==> src/rtl/rf_dump_pkg.sv <==
// rtl/rf_dump_pkg.sv - shared state encoding and frame geometry for debug dump blocks
package rf_dump_pkg;

  typedef enum logic [2:0] {
    IDLE,
    LATCH,
    SEND,
    NEXT,
    DONE
  } dump_state_e;

  localparam int FRAME_BYTES = 5;

endpackage

==> src/rtl/rf_dump_if.sv <==
// rtl/rf_dump_if.sv - valid/ready byte stream carrying dump frames to the debug channel
interface rf_dump_if;

  logic [7:0] tx_data;
  logic       tx_valid;
  logic       tx_ready;

  modport master (
    output tx_data,
    output tx_valid,
    input  tx_ready
  );

  modport slave (
    input  tx_data,
    input  tx_valid,
    output tx_ready
  );

endinterface

==> src/rtl/rf_dump.sv <==
// rtl/rf_dump.sv - walks the register file and emits {addr, data[31:0]} frames MSB first
module rf_dump
  import rf_dump_pkg::*;
#(
  parameter int NREG = 32,
  parameter int AW   = 5,
  parameter int DW   = 32
) (
  input  logic          clk,
  input  logic          rst_n,
  input  logic          start,
  output logic [AW-1:0] ra,
  input  logic [DW-1:0] rd,
  output logic          busy,
  output logic          done,
  rf_dump_if.master     tx
);

  localparam logic [AW-1:0] LAST_RA  = AW'(NREG - 1);
  localparam logic [2:0]    LAST_IDX = 3'(FRAME_BYTES - 1);

  dump_state_e   state_q, state_d;
  logic [AW-1:0] ra_q, ra_d;
  logic [2:0]    idx_q, idx_d;
  logic [DW-1:0] snap_q, snap_d;
  logic          busy_q, busy_d;
  logic          done_q, done_d;
  logic          tx_valid_q, tx_valid_d;
  logic [7:0]    tx_data_q, tx_data_d;

  function automatic logic [7:0] frame_byte(input logic [AW-1:0] addr,
                                            input logic [DW-1:0] word,
                                            input logic [2:0]    idx);
    case (idx)
      3'd0:    frame_byte = 8'(addr);
      3'd1:    frame_byte = word[31:24];
      3'd2:    frame_byte = word[23:16];
      3'd3:    frame_byte = word[15:8];
      3'd4:    frame_byte = word[7:0];
      default: frame_byte = 8'h00;
    endcase
  endfunction

  always_comb begin
    state_d = state_q;
    ra_d    = ra_q;
    idx_d   = idx_q;
    snap_d  = snap_q;

    case (state_q)
      IDLE: begin
        if (start) begin
          ra_d    = '0;
          state_d = LATCH;
        end
      end
      LATCH: begin
        snap_d  = rd;
        idx_d   = '0;
        state_d = SEND;
      end
      SEND: begin
        if (tx.tx_ready) begin
          if (idx_q == LAST_IDX) begin
            state_d = NEXT;
          end else begin
            idx_d = idx_q + 3'd1;
          end
        end
      end
      NEXT: begin
        if (ra_q == LAST_RA) begin
          state_d = DONE;
        end else begin
          ra_d    = ra_q + AW'(1);
          state_d = LATCH;
        end
      end
      DONE: begin
        state_d = IDLE;
      end
      default: begin
        state_d = IDLE;
      end
    endcase

    // Outputs are registered from the next state so they line up with it cycle-for-cycle.
    busy_d     = (state_d != IDLE);
    done_d     = (state_d == DONE);
    tx_valid_d = (state_d == SEND);
    tx_data_d  = tx_valid_d ? frame_byte(ra_d, snap_d, idx_d) : 8'h00;
  end

  always_ff @(posedge clk or negedge rst_n) begin
    if (!rst_n) begin
      state_q    <= IDLE;
      ra_q       <= '0;
      idx_q      <= '0;
      snap_q     <= '0;
      busy_q     <= 1'b0;
      done_q     <= 1'b0;
      tx_valid_q <= 1'b0;
      tx_data_q  <= 8'h00;
    end else begin
      state_q    <= state_d;
      ra_q       <= ra_d;
      idx_q      <= idx_d;
      snap_q     <= snap_d;
      busy_q     <= busy_d;
      done_q     <= done_d;
      tx_valid_q <= tx_valid_d;
      tx_data_q  <= tx_data_d;
    end
  end

  assign ra          = ra_q;
  assign busy        = busy_q;
  assign done        = done_q;
  assign tx.tx_data  = tx_data_q;
  assign tx.tx_valid = tx_valid_q;

endmodule

==> src/flat_wrapper.sv <==
// flat-port wrapper written by rule: the top's interface ports become plain ports
module rf_dump_flat import rf_dump_pkg::*;
#(
  parameter int NREG = 32,
  parameter int AW   = 5,
  parameter int DW   = 32
)
  (clk, rst_n, start, ra, rd, busy, done, tx_tx_data, tx_tx_valid, tx_tx_ready);
  rf_dump_if tx_i ();
  input  logic clk;
  input  logic rst_n;
  input  logic start;
  output logic [AW-1:0] ra;
  input  logic [DW-1:0] rd;
  output logic busy;
  output logic done;
  output wire logic [$bits(tx_i.tx_data)-1:0] tx_tx_data;
  output wire logic [$bits(tx_i.tx_valid)-1:0] tx_tx_valid;
  input wire logic [$bits(tx_i.tx_ready)-1:0] tx_tx_ready;
  assign tx_tx_data = tx_i.tx_data;
  assign tx_tx_valid = tx_i.tx_valid;
  assign tx_i.tx_ready = tx_tx_ready;
  rf_dump #(.NREG(NREG), .AW(AW), .DW(DW)) u_core (.clk(clk), .rst_n(rst_n), .start(start), .ra(ra), .rd(rd), .busy(busy), .done(done), .tx(tx_i));
endmodule
==> config.mk <==
export PLATFORM = ihp-sg13g2
export DESIGN_NAME = rf_dump_flat
export DESIGN_NICKNAME = d
export VERILOG_FILES = /design/src/rtl/rf_dump_pkg.sv /design/src/rtl/rf_dump_if.sv /design/src/rtl/rf_dump.sv /design/src/flat_wrapper.sv
export SDC_FILE = /design/constraint.sdc
export NUM_CORES = 1
export LEC_CHECK = 0
export BUFFER_PORTS_ARGS = -buffer_cell sg13g2_buf_2
export CAP_MARGIN = 20
export CORE_UTILIZATION = 59
export DETAILED_ROUTE_END_ITERATION = 10
export PLACE_DENSITY = 0.95
export SKIP_CTS_REPAIR_TIMING = 1
export SKIP_LAST_GASP = 1
export SLEW_MARGIN = 20
export SYNTH_ARGS = -nofsm -noshare
export SYNTH_HDL_FRONTEND = slang
export SYNTH_SLANG_ARGS = --single-unit
==> constraint.sdc <==
create_clock -name clk -period 3.25 [get_ports clk]
set_input_delay 0.1625 -clock clk [delete_from_list [all_inputs] [get_ports clk]]
set_output_delay 0.1625 -clock clk [all_outputs]
set_load 0.005 [all_outputs]
==> ihp-sg13g2_excerpts/config.mk <==
# Excerpt of ihp-sg13g2/config.mk
# The design's config.mk overrides what is set with ?=.
export DONT_USE_CELLS += \
sg13g2_lgcp_1 \
sg13g2_sighold \
sg13g2_slgcp_1 \
sg13g2_dfrbp_2
export MIN_ROUTING_LAYER    ?= Metal2
export MAX_ROUTING_LAYER    ?= Metal5
==> ihp-sg13g2_excerpts/tech.lef <==
# Excerpt of ihp-sg13g2/lef/sg13g2_tech.lef
LAYER Metal1
  TYPE ROUTING ;
  DIRECTION HORIZONTAL ;
  PITCH 0.42 ;
  WIDTH 0.16 ;
END Metal1
LAYER Metal2
  TYPE ROUTING ;
  DIRECTION VERTICAL ;
  PITCH 0.48 ;
  WIDTH 0.20 ;
END Metal2
LAYER Metal3
  TYPE ROUTING ;
  DIRECTION HORIZONTAL ;
  PITCH 0.42 ;
  WIDTH 0.20 ;
END Metal3
LAYER Metal4
  TYPE ROUTING ;
  DIRECTION VERTICAL ;
  PITCH 0.48 ;
  WIDTH 0.20 ;
END Metal4
LAYER Metal5
  TYPE ROUTING ;
  DIRECTION HORIZONTAL ;
  PITCH 0.42 ;
  WIDTH 0.20 ;
END Metal5
# Excerpt of ihp-sg13g2/lef/sg13g2_stdcell.lef
SITE CoreSite
  CLASS CORE ;
  SIZE 0.48 BY 3.78 ;
END CoreSite
==> ihp-sg13g2_excerpts/setRC.tcl <==
# Excerpt of ihp-sg13g2/setRC.tcl
# kohm/um and pF/um, for estimates until the routed wires are extracted.
set_layer_rc -layer Metal2 -resistance 2.53519E-03 -capacitance 1.69121E-04
set_layer_rc -layer Metal3 -resistance 1.54329E-03 -capacitance 1.82832E-04
set_layer_rc -layer Metal4 -resistance 6.31424E-04 -capacitance 1.66454E-04
set_layer_rc -layer Metal5 -resistance 6.84051E-04 -capacitance 8.57431E-05
set_wire_rc -signal -resistance 2.07259E-03 -capacitance 1.73072E-04
set_wire_rc -clock -resistance 2.48603E-03 -capacitance 1.44812E-04
==> ihp-sg13g2_excerpts/cells.lib <==
/* An excerpt, not the whole library; the values are those that the flow read. Cells: for some kinds
   of gate, the type with the most total area after synthesis (run 1). It also covers part of the
   worst setup path after layout (run 1). Some of that path's arcs have their delay table, in full.
   Everything else is left out. */
/* ihp-sg13g2/lib/sg13g2_stdcell_typ_1p20V_25C.lib */
library (sg13g2_stdcell_typ_1p20V_25C) {
  delay_model : table_lookup;
  capacitive_load_unit (1,pf);
  leakage_power_unit : "1pW";
  time_unit : "1ns";
  voltage_unit : "1V";
  input_threshold_pct_fall : 50;
  input_threshold_pct_rise : 50;
  nom_temperature : 25;
  nom_voltage : 1.2;
  output_threshold_pct_fall : 50;
  output_threshold_pct_rise : 50;
  slew_lower_threshold_pct_fall : 20;
  slew_lower_threshold_pct_rise : 20;
  slew_upper_threshold_pct_fall : 80;
  slew_upper_threshold_pct_rise : 80;
  operating_conditions (sg13g2_stdcell_typ_1p20V_25C) {
    process : 1;
    temperature : 25;
    voltage : 1.2;
  }
  lu_table_template (TIMING_DELAY_7x7ds1) {
    variable_1 : input_net_transition;
    variable_2 : total_output_net_capacitance;
  }
  cell (sg13g2_a21oi_1) {
    area : 9.072;
    cell_leakage_power : 114.477;
    pin (Y) {
      direction : "output";
      function : "!((A1*A2)+B1)";
    }
    pin (A1) {
      direction : "input";
      capacitance : 0.00301392;
      rise_capacitance : 0.00298592;
      fall_capacitance : 0.00304192;
    }
    pin (A2) {
      direction : "input";
      capacitance : 0.00304949;
      rise_capacitance : 0.00309582;
      fall_capacitance : 0.00300316;
    }
    pin (B1) {
      direction : "input";
      capacitance : 0.00287829;
      rise_capacitance : 0.0029488;
      fall_capacitance : 0.00280779;
    }
  }
  cell (sg13g2_buf_1) {
    area : 7.2576;
    pin (X) {
      direction : "output";
      function : "A";
      timing () {
        related_pin : "A";
        timing_sense : positive_unate;
        timing_type : combinational;
        cell_fall (TIMING_DELAY_7x7ds1) {
          index_1 ("0.0186, 0.0966, 0.174, 0.3294, 0.6408, 1.263, 2.5074");
          index_2 ("0.001, 0.0234, 0.039, 0.0648, 0.108, 0.18, 0.3");
          values ( \
            "0.0526983, 0.107891, 0.142774, 0.200168, 0.296146, 0.455843, 0.722237", \
            "0.0854813, 0.142136, 0.177085, 0.234525, 0.330515, 0.491617, 0.756459", \
            "0.105421, 0.163464, 0.198522, 0.256115, 0.352066, 0.511884, 0.778005", \
            "0.132725, 0.194589, 0.229552, 0.287209, 0.383192, 0.54323, 0.809102", \
            "0.16867, 0.237272, 0.27227, 0.32979, 0.425438, 0.585066, 0.851331", \
            "0.212305, 0.292907, 0.329177, 0.387075, 0.482603, 0.641712, 0.908017", \
            "0.262584, 0.362418, 0.402889, 0.463657, 0.559591, 0.719389, 0.985341" \
          );
        }
      }
    }
    pin (A) {
      direction : "input";
      capacitance : 0.00226339;
      rise_capacitance : 0.00229273;
      fall_capacitance : 0.00223405;
    }
  }
  cell (sg13g2_dfrbpq_1) {
    area : 48.9888;
    cell_leakage_power : 510.516;
    pin (Q) {
      direction : "output";
      function : "IQ";
    }
    pin (CLK) {
      direction : "input";
      capacitance : 0.00276968;
      rise_capacitance : 0.00296935;
      fall_capacitance : 0.00253673;
    }
    pin (D) {
      direction : "input";
      capacitance : 0.00141962;
      rise_capacitance : 0.00140953;
      fall_capacitance : 0.00142972;
    }
    pin (RESET_B) {
      direction : "input";
      capacitance : 0.00508666;
      rise_capacitance : 0.00509659;
      fall_capacitance : 0.00507838;
    }
    ff (IQ,IQN) {
      clear : "RESET_B'";
      clocked_on : "CLK";
      next_state : "D";
    }
  }
  cell (sg13g2_mux2_1) {
    area : 18.144;
    cell_leakage_power : 246.339;
    pin (X) {
      direction : "output";
      function : "(!S*A0)+(S*A1)";
    }
    pin (A0) {
      direction : "input";
      capacitance : 0.00278055;
      rise_capacitance : 0.00282301;
      fall_capacitance : 0.00273808;
    }
    pin (A1) {
      direction : "input";
      capacitance : 0.00288461;
      rise_capacitance : 0.0029269;
      fall_capacitance : 0.00284232;
    }
    pin (S) {
      direction : "input";
      capacitance : 0.00505031;
      rise_capacitance : 0.00509659;
      fall_capacitance : 0.00500403;
    }
  }
  cell (sg13g2_nor3_1) {
    area : 9.072;
    pin (Y) {
      direction : "output";
      function : "!(A+B+C)";
      timing () {
        related_pin : "B";
        timing_sense : negative_unate;
        timing_type : combinational;
        cell_rise (TIMING_DELAY_7x7ds1) {
          index_1 ("0.0186, 0.0966, 0.174, 0.3294, 0.6408, 1.263, 2.5074");
          index_2 ("0.001, 0.0234, 0.039, 0.0648, 0.108, 0.18, 0.3");
          values ( \
            "0.0713288, 0.270165, 0.406929, 0.632144, 1.00944, 1.63824, 2.68612", \
            "0.0964829, 0.298894, 0.436026, 0.66196, 1.03993, 1.66866, 2.71678", \
            "0.112423, 0.325133, 0.462346, 0.688677, 1.06671, 1.69619, 2.74478", \
            "0.133441, 0.375226, 0.51581, 0.743072, 1.12124, 1.75103, 2.80035", \
            "0.161297, 0.45986, 0.614888, 0.851935, 1.23404, 1.86441, 2.91316", \
            "0.203621, 0.587076, 0.772111, 1.03961, 1.44614, 2.08793, 3.13766", \
            "0.268895, 0.768212, 1.00489, 1.33168, 1.80298, 2.50073, 3.58586" \
          );
        }
      }
    }
    pin (A) {
      direction : "input";
      capacitance : 0.00301098;
      rise_capacitance : 0.00297013;
      fall_capacitance : 0.00305182;
    }
    pin (B) {
      direction : "input";
      capacitance : 0.00302226;
      rise_capacitance : 0.00301265;
      fall_capacitance : 0.00303188;
    }
    pin (C) {
      direction : "input";
      capacitance : 0.00289876;
      rise_capacitance : 0.00297618;
      fall_capacitance : 0.00282134;
    }
  }
  cell (sg13g2_o21ai_1) {
    area : 9.072;
    cell_leakage_power : 126.64;
    pin (Y) {
      direction : "output";
      function : "!((A1+A2)*B1)";
      timing () {
        related_pin : "A1";
        timing_sense : negative_unate;
        timing_type : combinational;
        cell_fall (TIMING_DELAY_7x7ds1) {
          index_1 ("0.0186, 0.0966, 0.174, 0.3294, 0.6408, 1.263, 2.5074");
          index_2 ("0.001, 0.0234, 0.039, 0.0648, 0.108, 0.18, 0.3");
          values ( \
            "0.0463427, 0.141384, 0.206096, 0.312835, 0.491527, 0.788969, 1.28459", \
            "0.0732122, 0.176555, 0.241735, 0.348663, 0.527427, 0.824863, 1.32033", \
            "0.089886, 0.206298, 0.274053, 0.382101, 0.560917, 0.858647, 1.35448", \
            "0.11147, 0.254549, 0.329951, 0.444608, 0.626838, 0.925009, 1.42063", \
            "0.137592, 0.328458, 0.419869, 0.550991, 0.749079, 1.05726, 1.55546", \
            "0.166737, 0.433131, 0.552685, 0.716619, 0.949946, 1.29328, 1.81636", \
            "0.199399, 0.565233, 0.732938, 0.954609, 1.25187, 1.66783, 2.264" \
          );
        }
      }
    }
    pin (A1) {
      direction : "input";
      capacitance : 0.00337155;
      rise_capacitance : 0.00346418;
      fall_capacitance : 0.00327892;
    }
    pin (A2) {
      direction : "input";
      capacitance : 0.0033406;
      rise_capacitance : 0.00352754;
      fall_capacitance : 0.00315366;
    }
    pin (B1) {
      direction : "input";
      capacitance : 0.00320963;
      rise_capacitance : 0.00329962;
      fall_capacitance : 0.00311964;
    }
  }
}
### Word level (Yosys, flattened, before mapping)

Cells that the tools add are included.

| operators by class | value |
|---|---|
| muxes and demuxes | 14 |
| add/sub/neg operators | 2 |
| equality and inequality tests | 11 |
| reduce and logical (&&, ||, !) cells | 3 |

Operator list:

| cell | number |
|---|---|
| 8-bit case mux with 5 select lines | 1 |
| 32-bit two-way mux | 1 |
| 3-bit two-way mux | 6 |
| 3-bit by 2-bit == test with 1-bit output (second input constant) | 5 |
| 3-bit case mux with 4 select lines | 1 |
| 5-bit two-way mux | 2 |
| 5-bit case mux with 2 select lines | 1 |
| 3-bit == test (second input constant) | 3 |
| 8-bit two-way mux | 1 |
| 3-bit by 1-bit == test with 1-bit output (second input constant) | 2 |
| 3-bit logical NOT | 2 |
| 3-bit case mux with 2 select lines | 1 |
| 5-bit by 1-bit adder with 5-bit output (second input constant) | 1 |
| 5-bit == test (second input constant) | 1 |
| 3-bit by 1-bit adder with 3-bit output (second input constant) | 1 |
| 3-bit nonzero test | 1 |

| storage, ports and cells | value |
|---|---|
| flip-flop bits (word level) | 54 |
| output and inout bits | 16 |
| input bits | 36 |
| logic and storage cells | 38 |

### Longest topological paths before layout

Gate-level depths: netlist (run 1).

| logic depth | value |
|---|---|
| depth after elaboration | 7 |
| gate-level depth with buffers | 8 |
| gate-level depth less buffers | 6 |

### Worst setup path before layout (run 1)

Ideal clock, no wire load.

| timing path | value |
|---|---|
| kind | flip-flop to flip-flop |
| start | reg u_core.state_q[1] |
| end | reg u_core.tx_data_q[0], in the netlist u_core.tx.tx_data[0] |
| stages on the path, launching flop included | 8 |
| clock period less this slack | 1.110 ns |
| arrival time | 0.983 ns |
| path buffers | 1 |
| data required time | 3.123 ns |
| path slack | 2.140 ns |
| setup time | 0.127 ns |
| cell sequence | dfrbpq_1 > buf_16 > nor2b_2 > nand2_2 > a221oi_1 > nor4_1 > a21oi_1 > a21oi_1 |

| on the way | value |
|---|---|
| longest elaborated chain between the ends | 5 |
| elaborated cells between the ends (all ways) | 19 |
| classes of those cells | eq/ne: 8; mux: 9; reduce/logical: 2 |

RTL lines:

| element | line | source |
|---|---|---|
| start, declared | rf_dump.sv:22 | `dump_state_e state_q, state_d;` |
| start signal, assigned | rf_dump.sv:105 | `state_q <= state_d;` |
| 3-bit by 2-bit == test with 1-bit output, or another cell as far along | rf_dump.sv:50 | `case (state_q)` |
| 3-bit case mux with 2 select lines / 3-bit two-way mux (equally long branches) | rf_dump.sv:50, rf_dump.sv:63 |  |
| 3-bit == test, or another cell as far along | rf_dump.sv:34 | `case (idx)` |
| 8-bit case mux with 5 select lines / 3-bit by 2-bit == test with 1-bit output (equally long branches) | rf_dump.sv:34, rf_dump.sv:90 |  |
| 8-bit two-way mux * | rf_dump.sv:91 | `tx_data_d = tx_valid_d ? frame_byte(ra_d, snap_d, idx_d) : 8'h00;` |
| named net u_core.tx_data_d[0] | rf_dump.sv:29 | `logic [7:0] tx_data_q, tx_data_d;` |
| end signal, assigned | rf_dump.sv:112 | `tx_data_q <= tx_data_d;` |
| end, declared | rf_dump.sv:29 |  |

The timed path passes the listed nets; every way through them passes the cells marked *.

### The excerpt's cells in the synthesized netlist (run 1)

Instances and area:

| cell type | number | area (um^2) |
|---|---|---|
| dfrbpq_1 | 53 | 2,596.4 |
| mux2_1 | 32 | 580.6 |
| a21oi_1 | 15 | 136.1 |
| o21ai_1 | 9 | 81.6 |
| nor3_1 | 5 | 45.4 |
| buf_1 | 1 | 7.3 |
| other types (25) | 87 | 939.4 |
| total | 202 | 4,386.8 |

### Worst setup path after layout (run 1), arc by arc

Extracted parasitics: loads include the wires, and delays are computed at the effective capacitance, not at the whole load.

| launch | value |
|---|---|
| kind | flip-flop to flip-flop |
| launch clock arrival | 0.2300 ns |

Arc by arc:

| cell type | arc | transitions | input wire delay (ns) | input transition (ns) | fanout | output load (pF) | cell delay (ns) |
|---|---|---|---|---|---|---|---|
| dfrbpq_1 | CLK to Q | rise to fall | 0.0000 | 0.0462 | 4 | 0.0147 | 0.2011 |
| buf_1 | A to X | fall to fall | 0.0000 | 0.0531 | 7 | 0.0314 | 0.1409 |
| nor3_1 | B to Y | fall to rise | 0.0002 | 0.1030 | 4 | 0.0223 | 0.2911 |
| o21ai_1 | A1 to Y | rise to fall | 0.0003 | 0.3062 | 8 | 0.0437 | 0.3420 |
| a221oi_1 | A2 to Y | fall to rise | 0.0002 | 0.2865 | 1 | 0.0100 | 0.2771 |
| a21oi_1 | A1 to Y | rise to fall | 0.0002 | 0.1987 | 1 | 0.0043 | 0.1100 |

| at the end point | value |
|---|---|
| arrival time | 1.5933 ns |
| data required time | 3.3563 ns |
| path slack | 1.7631 ns |

==> flow_summary.toml, run 1 <==
[run_status]
outcome = "finished, final reports clean"

[clock_tree]
clk_pin_slew_ns = 0.05
clock_sinks = 53
clockBufferDepth = 2
cts_root_buffer = "buf_4"
clk_latency_ns = 0.24
cts_tree = "done"
numCtsBuffers = 9
htree_levels = 3

[timing]
hold_viol_final = 0
fin_crit_sh = 0.458
rsz0062_at_grt = "false"
fin_worst_skew_ns = 0.00686
tns_ns = 0
min_period_ns = 1.49
slew-limit-headroom = 0.818
fmax_mhz = 673
setup_viol = 0
drv_fanout = 0
worst_slew_pin_slew_ns = 0.457
drv_slew = 0

[floorplanning]
core_sq_um = 7150
rows = 22
initial_core_util = 0.614
taps = 0
dieArea_sq_um = 14700
io_pins = 52
die_h_um = 121
fp.dieW_um = 121

[worst_setup_path]
reg2reg_setup_slack_ns = 1.76
critical_path_buf_inv_count = 1
slowest_stage = "o21ai_1"
path_class = "register to register"
crit_path_end_kind = "register"
start_kind = "register"
crit_chain = "buf_1, nor3_1, o21ai_1, a221oi_1, a21oi_1"
required_ns = 3.36
slowest_delay_ns = 0.34
crit_fanout = 8
crit_arrival_ns = 1.59
path_delay_family = "compound AO/OA/AOI/OAI gates"

[pwr]
power_leakage_nw = 167
total_power_mw = 2.24
peakVddDrop_mv = 4.28
p_per_area_nw_per_um2 = 451

[logic_synthesis]
synth.top_cell.area_share = 0.592
synth_area_leaders = "dfrbpq_1 (59%), mux2_1 (13%), a21oi_1 (3.1%)"
yosys.area.top_type = "dfrbpq_1"
synth_seq_cells = 53
synth.avg_cell_area_sq_um = 21.7
synth_cell_type_count = 31
syn_inst = 202
ys_warn_count = 1
synth_area_sq_um = 4390
ys_seq_area_frac = 0.592
syn_nets = 238

[global_route]
overflow = 0
grt_pass1_wl_um = 12500
grt_usage = 0.0777
grt_pass1_vias = 1906
grt_max_degree = 9
antenna_found_initial = 0

[cells_and_area]
nNetsFinal = 307
antenna_cells = 0
mostFrequentLayoutCell = "dfrbpq_1"
layout_common_cells = "dfrbpq_1 (53), buf_2 (51), mux2_1 (32), buf_1 (17), a21oi_1 (15)"
syn_to_final_growth_pct = 13.2
drive_gt1_frac = 0.250

[routing]
drtAntennaViolNets = 0
drt-pass1-iter-count = 4
routed_wl_um = 7970
drt-wirelength-per-cell_um = 29.3
drc = 0
routed_via_density = 6.66
first_iter_violations = 138
vias = 1811

[placed_design]
gp_congestion = 0.481
dp_hpwl_um = 6260
io_buffers = 51

[job]
timing.max_cap.violations = 0

[worst_hold_path]
hp-class = "primary input to register"
[cell usage after synthesis]
master / count
a21o_1: 2
a21oi_1: 15
a221oi_1: 6
a22oi_1: 12
and2_1: 3
and4_1: 1
buf_1: 1
buf_16: 1
buf_2: 3
buf_4: 5
dfrbpq_1: 53
inv_1: 8
mux2_1: 32
nand2_1: 6
nand2_2: 1
nand2b_1: 4
nand2b_2: 2
nand3_1: 5
nand4_1: 1
nor2_1: 8
nor2b_1: 3
nor2b_2: 1
nor3_1: 5
nor3_2: 3
nor4_1: 5
o21ai_1: 9
or2_1: 1
or2_2: 1
or3_1: 2
or4_1: 1
xnor2_1: 2
[report_power, final]
part | internal [mW] | switching (mW)
registers | 1.27 | 0.0874
clock network | 0.105 | 0.134
logic | 0.311 | 0.331
total | 1.69 | 0.552
[cells by family (layout without fill, tap and decap cells)]
family,count (synthesis),after routing,share of synthesized area
compound gates,44,44,0.105
xor+xnor,2,2,0.00662
flops,53,53,0.592
mux,32,32,0.132
buf+inv,18,88,0.0447
simple gates,53,53,0.120
[path summary, 6_finish.rpt]
path	cells past startpoint	endpoint	from
worst max-delay path	5	u_core.tx.tx_data[1]$_DFF_PN0_	u_core.done$_DFF_PN0_
worst min-delay path	2	u_core.snap_q[8]$_DFF_PN0_	rd[8]
worst max register to register	5	u_core.tx.tx_data[1]$_DFF_PN0_	u_core.done$_DFF_PN0_
worst min register to register	1	u_core.state_q[1]$_DFF_PN0_	u_core.done$_DFF_PN0_
max in group asynchronous	4	u_core.tx.tx_data[7]$_DFF_PN0_	rst_n
min in group asynchronous	1	u_core.done$_DFF_PN0_	rst_n
[routing by layer]
| metal | track usage | vias to the layer above | wire (um) |
|---|---|---|---|
| Metal1 | - | 911 | - |
| Metal2 | 0.196 | 841 | 4050 |
| Metal3 | 0.123 | 57 | 3640 |
| Metal4 | 0 | 2 | 280 |
| Metal5 | 0 | - | 5 |
[flip-flops by register name, indices dropped and copies added, names as in the netlist]
register            cells
u_core.tx.tx_valid      1
u_core.tx.tx_data       8
u_core.state_q          2
u_core.busy             1
u_core.idx_q            3
u_core.done             1
u_core.snap_q          32
u_core.ra               5
[layout make-up]
class	count	area, sq um
multi-input cells	131	1590
flip-flops and latches	53	2600
fillers	320	2180
repair buffers	68	586
clock inverters	3	16.3
inverters	8	43.5
clock buffers	9	131
[metrics by stage]
step / hold slack (ns) / std cells / utilization / instance area (sq um) / setup WS [ns]
3_5_place_dp: 0.301 / 260 / 0.675 / 4820 / 1.79
3_3_place_gp: 0.297 / 260 / 0.675 / 4820 / 1.86
6_report: 0.117 / 272 / 0.695 / 4970 / 1.76
5_1_grt: 0.0953 / 272 / 0.695 / 4970 / 1.63
2_1_floorplan: 0.260 / 202 / - / 4390 / 2.14
4_1_cts: 0.114 / 272 / 0.695 / 4970 / 1.79
Note: power is estimated with default switching activity, not from simulation.
==> run 2, diff against run 1 <==
Settings changed: ABC_AREA from default to 1, CORE_UTILIZATION 59 to 55, PLACE_DENSITY 0.95 to 0.89.
Clock period 3.25 ns to 1.5 ns, I/O delays scaled along.
==> flow_summary.toml, run 2 <==
[run_status]
outcome = "finished, final reports clean"

[timing]
rsz0062_at_grt = "false"
slew-limit-headroom = 0.894
drv_slew = 0
drv_fanout = 0
tns_ns = 0
hold_viol_final = 0
fin_worst_skew_ns = 0.00491
fin_crit_sh = 0.924
min_period_ns = 1.39
fmax_mhz = 721
worst_slew_pin_slew_ns = 0.267
setup_viol = 0

[pwr]
power_switching_mw = 1.35
p_sw_frac = 0.262
clkPwrFrac = 0.101
p_per_area_nw_per_um2 = 956
power_leakage_nw = 192
peakVddDrop_mv = 9.81
p_comb_frac = 0.329
pwr-share-seq = 0.570
p_int_mw = 3.79
total_power_mw = 5.13

[routing]
routed_via_density = 5.94
wl_metal2_um = 4780
wl_metal3_um = 3420
drt-wirelength-per-cell_um = 24.5
route.metal4.wl_um = 196
drc = 0
first_iter_violations = 99
drt-pass1-iter-count = 4
drtAntennaViolNets = 0
vias = 2039
routed_wl_um = 8400

[worst_hold_path]
hp-class = "primary input to async pin"

[logic_synthesis]
ys_seq_area_frac = 0.565
synth.avg_cell_area_sq_um = 18.0
yosys-top-cells-count = "dfrbpq_1 (53), nand2_1 (51), nand3_1 (33), mux2_1 (31), nor2_1 (26)"
synth_cell_type_count = 22
syn_inst = 255
syn_nets = 291
synth_area_sq_um = 4590
synth_area_leaders = "dfrbpq_1 (57%), mux2_1 (12%), nand2_1 (8.1%)"
yosys.area.top_type = "dfrbpq_1"
yosysMostFrequentCell = "dfrbpq_1"
synth.top_cell.area_share = 0.565
ys_warn_count = 1
synth_seq_cells = 53
synthFlopType = "dfrbpq_1"

[cells_and_area]
regMostFlops = "u_core.snap_q"
drive_gt1_frac = 0.239
largest_reg_flops = 32
mostFrequentLayoutCell = "buf_2"
syn_to_final_growth_pct = 16.9
fillers = 375
nNetsFinal = 378
antenna_cells = 0
stdcell_count = 343
layout_common_cells = "buf_2 (54), dfrbpq_1 (51), nand2_1 (49), nand3_1 (33), mux2_1 (31)"

[clock_tree]
clockBufferDepth = 2
clk_pin_slew_ns = 0.05
cts_tree = "done"
clock_sinks = 53
clk_latency_ns = 0.23
htree_levels = 3
numCtsBuffers = 9
cts_root_buffer = "buf_4"

[job]
timing.max_cap.violations = 0

[worst_setup_path]
path_delay_family = "simple AND/OR/NAND/NOR gates"
slowest_stage = "dfrbpq_2"
path_class = "register to register"
crit_path_end_kind = "register"
required_ns = 1.61
crit_chain = "inv_2, nor3_2, nand2_2, nand2_1, nand2_2, nor2_2, buf_1, nand3_1, nand3_1, nor2_1, nor2b_1"
slowest_delay_ns = 0.23
start_kind = "register"
crit_fanout = 7
crit_arrival_ns = 1.49
critical_path_buf_inv_count = 2

[global_route]
overflow = 0
grt_usage = 0.0749
grt_pass1_wl_um = 13000
grt_max_degree = 9
antenna_found_initial = 0
grt_pass1_vias = 2060

[placed_design]
dp_hpwl_um = 6630
gp_congestion = 0.475
dp.cells = 320
io_buffers = 51

[floorplanning]
taps = 0
rows = 23
initial_core_util = 0.582
io_pins = 52
die_h_um = 126
core_sq_um = 7890
dieArea_sq_um = 16000
fp.dieW_um = 126
-- run 2: changes by cell type after synthesis, moves of 8 or more --
cell,delta
nor2_1,+18
nand3_1,+28
a22oi_1,-12
a21oi_1,-13
nand2_1,+45
o21ai_1,-8
inv_1,+10
-- run 2: final cells by class --
class / count / area, sq um / area share
inverter: 19 / 105 / 0.0196
sequential: 53 / 2600 / 0.484
multi-input combinational: 176 / 1820 / 0.339
timing repair buffer: 83 / 700 / 0.130
clock buffer: 9 / 131 / 0.0243
clock inverter: 3 / 16.3 / 0.00304
-- run 2: final timing paths --
kind	from	endpoint	slack [ns]	cells after the start
min in group clk	rd[22]	u_core.snap_q[22]$_DFF_PN0_	0.06	2
max	u_core.state_q[1]$_DFF_PN0_	u_core.tx.tx_data[1]$_DFF_PN0_	0.11	11
min reg2reg	u_core.snap_q[24]$_DFF_PN0_	u_core.snap_q[24]$_DFF_PN0_	0.31	2
min	rst_n	u_core.snap_q[17]$_DFF_PN0_	0.03	1
max reg2reg	u_core.state_q[1]$_DFF_PN0_	u_core.tx.tx_data[1]$_DFF_PN0_	0.11	11
max in group asynchronous	rst_n	u_core.tx.tx_data[6]$_DFF_PN0_	0.96	3
-- run 2: per-layer routing --
metal / part of all wire / track usage
Metal2: 0.57 / 0.202
Metal4: 0.023 / 0
Metal3: 0.41 / 0.109
Metal5: 0 / 0
-- run 2: logic make-up after synthesis --
group                  after synthesis  share of synthesized area
AND/OR/NAND/NOR                    140                      0.258
flip-flops                          53                      0.565
multiplexers                        31                      0.122
buffers and inverters               26                     0.0419
AO/OA/AOI/OAI                        3                    0.00593
XOR/XNOR                             2                    0.00632
-- run 2: power groups by stage --
stage	clock, mW	sequential, mW	combinational [mW]
floorplan	0	2.91	1.16
global placement	0	2.94	1.53
detailed placement	0	2.95	1.58
CTS	0.528	2.92	1.60
global route	0.575	2.97	1.87
finish	0.516	2.93	1.69
-- run 2: per-stage QoR --
stage	worst slack, ns	instance area (sq um)	utilization	hold slack (ns)
after floorplan	0.376	4590	-	0.172
after global placement	0.121	5120	0.649	0.269
after detailed placement	0.0270	5120	0.649	0.266
after CTS	0.00903	5270	0.668	0.0193
after global routing	0.00564	5370	0.681	0.00440
final	0.114	5370	0.681	0.0286
==> run 3, diff against run 2 <==
Settings changed: ABC_CLOCK_PERIOD_IN_PS from default to 1600, CORE_UTILIZATION 55 to 59, PLACE_DENSITY 0.89 to 0.94, RECOVER_POWER from default to 25.
Clock period 1.5 ns to 1.6 ns, I/O delays scaled along.
==> flow_summary.toml, run 3 (synthesis results as in run 2) <==
[pwr]
p_comb_frac = 0.316
clkPwrFrac = 0.101
total_power_mw = 4.69
power_leakage_nw = 161
peakVddDrop_mv = 5.54
pwr-share-seq = 0.583
p_int_mw = 3.50
p_per_area_nw_per_um2 = 892
p_sw_frac = 0.254
power_switching_mw = 1.19

[floorplanning]
initial_core_util = 0.629
dieArea_sq_um = 15200
io_pins = 52
fp.dieW_um = 123
taps = 0
die_h_um = 123
core_sq_um = 7300
rows = 22

[clock_tree]
clk_pin_slew_ns = 0.05
cts_tree = "done"
cts_root_buffer = "buf_4"
clockBufferDepth = 2
clock_sinks = 53
clk_latency_ns = 0.23
numCtsBuffers = 9
htree_levels = 3

[worst_setup_path]
path_class = "register to register"
r2r_cells = 9
crit_arrival_ns = 1.55
rr_startpoint = "u_core.state_q[1]$_DFF_PN0_"
r2r_end = "u_core.tx.tx_data[6]$_DFF_PN0_"
start_kind = "register"
crit_fanout = 8
reg2reg_setup_slack_ns = 0.17
crit_path_end_kind = "register"
required_ns = 1.72

[cells_and_area]
nNetsFinal = 365
fillers = 327
mostFrequentLayoutCell = "dfrbpq_1"
antenna_cells = 0
final_core_utilization = 0.719
ff_latch_area_sq_um = 2600
layout_common_cells = "dfrbpq_1 (53), buf_2 (52), nand2_1 (51), nand3_1 (33), mux2_1 (31)"
syn_to_final_growth_pct = 14.4
largest_reg_flops = 32
regMostFlops = "u_core.snap_q"
drive_gt1_frac = 0.227
multiInputGateArea_sq_um = 1800

[timing]
rsz0062_at_grt = "false"
drv_slew = 0
setup_viol = 0
tns_ns = 0
worst_slew_pin_slew_ns = 0.299
drv_fanout = 0
slew-limit-headroom = 0.881
fin_crit_sh = 0.893
fin_worst_skew_ns = 0.00452
min_period_ns = 1.43
fmax_mhz = 700
fin_hold_ws_ns = 0.0554
hold_viol_final = 0

[worst_hold_path]
min_to = "u_core.snap_q[29]$_DFF_PN0_"
hp-class = "primary input to register"
min_delay_path_depth = 2
min-delay-start = "rd[29]"

[placed_design]
dp_hpwl_um = 6260
gp_congestion = 0.479
io_buffers = 51

[routing]
route.metal4.wl_um = 143
drc = 0
drtAntennaViolNets = 0
vias = 1951
wl_metal2_um = 4470
wl_metal3_um = 3170
first_iter_violations = 158
routed_via_density = 5.91
routed_wl_um = 7790
drt-pass1-iter-count = 4
drt-wirelength-per-cell_um = 23.6
routed.top_layer = "Metal4"

[global_route]
grt_usage = 0.0732
antenna_found_initial = 0
grt_pass1_vias = 1992
overflow = 0
grt_max_degree = 9
grt_pass1_wl_um = 12600

[job]
timing.max_cap.violations = 0

[run_status]
outcome = "finished, final reports clean"
[run 3: metrics by stage]
stage / instance area, sq um / setup slack (ns) / cells
floorplan: 4590 / 0.476 / 255
global placement: 5110 / 0.208 / 318
detailed placement: 5110 / 0.184 / 318
CTS: 5250 / 0.173 / 330
global route: 5250 / 0.0267 / 330
finish: 5250 / 0.171 / 330
[run 3: power groups by stage]
stage          combinational, mW  sequential [mW]  clock, mW
2_1_floorplan               1.08             2.72          0
3_3_place_gp                1.43             2.75          0
3_5_place_dp                1.48             2.75          0
4_1_cts                     1.49             2.74      0.483
5_1_grt                     1.67             2.77      0.532
6_report                    1.48             2.73      0.474
[run 3: layout make-up]
| cell class | instances | share of cell area |
|---|---|---|
| clock buffer | 9 | 0.0249 |
| multi-input combinational | 176 | 0.343 |
| timing repair buffer | 70 | 0.115 |
| inverter | 19 | 0.0200 |
| clock inverter | 3 | 0.00311 |
| sequential | 53 | 0.494 |
[run 3: worst max-delay path by stage]
stage                                            from                        endpoint  slack, ns
after global routing      u_core.state_q[1]$_DFF_PN0_  u_core.tx.tx_data[2]$_DFF_PN0_       0.03
after floorplan           u_core.state_q[1]$_DFF_PN0_  u_core.tx.tx_data[2]$_DFF_PN0_       0.48
after detailed placement  u_core.state_q[1]$_DFF_PN0_  u_core.tx.tx_data[2]$_DFF_PN0_       0.18
after CTS                 u_core.state_q[1]$_DFF_PN0_  u_core.tx.tx_data[6]$_DFF_PN0_       0.17
after global placement    u_core.state_q[1]$_DFF_PN0_  u_core.tx.tx_data[6]$_DFF_PN0_       0.21
final                     u_core.state_q[1]$_DFF_PN0_  u_core.tx.tx_data[6]$_DFF_PN0_       0.17
[run 3: metal layers]
metal,up-vias,GRT usage
Metal1,1028,-
Metal2,880,0.196
Metal3,43,0.108
Metal4,0,0
Metal5,-,0
[run 3: critical path, stage by stage, from the launching register on]
cell and delay (ns):
dfrbpq_1 0.25, nor2_2 0.07, nand2_1 0.09, buf_1 0.20, buf_1 0.26, mux2_1 0.23, nand3_1 0.05, nand2_1 0.06
nor2_1 0.07, nor2_1 0.04
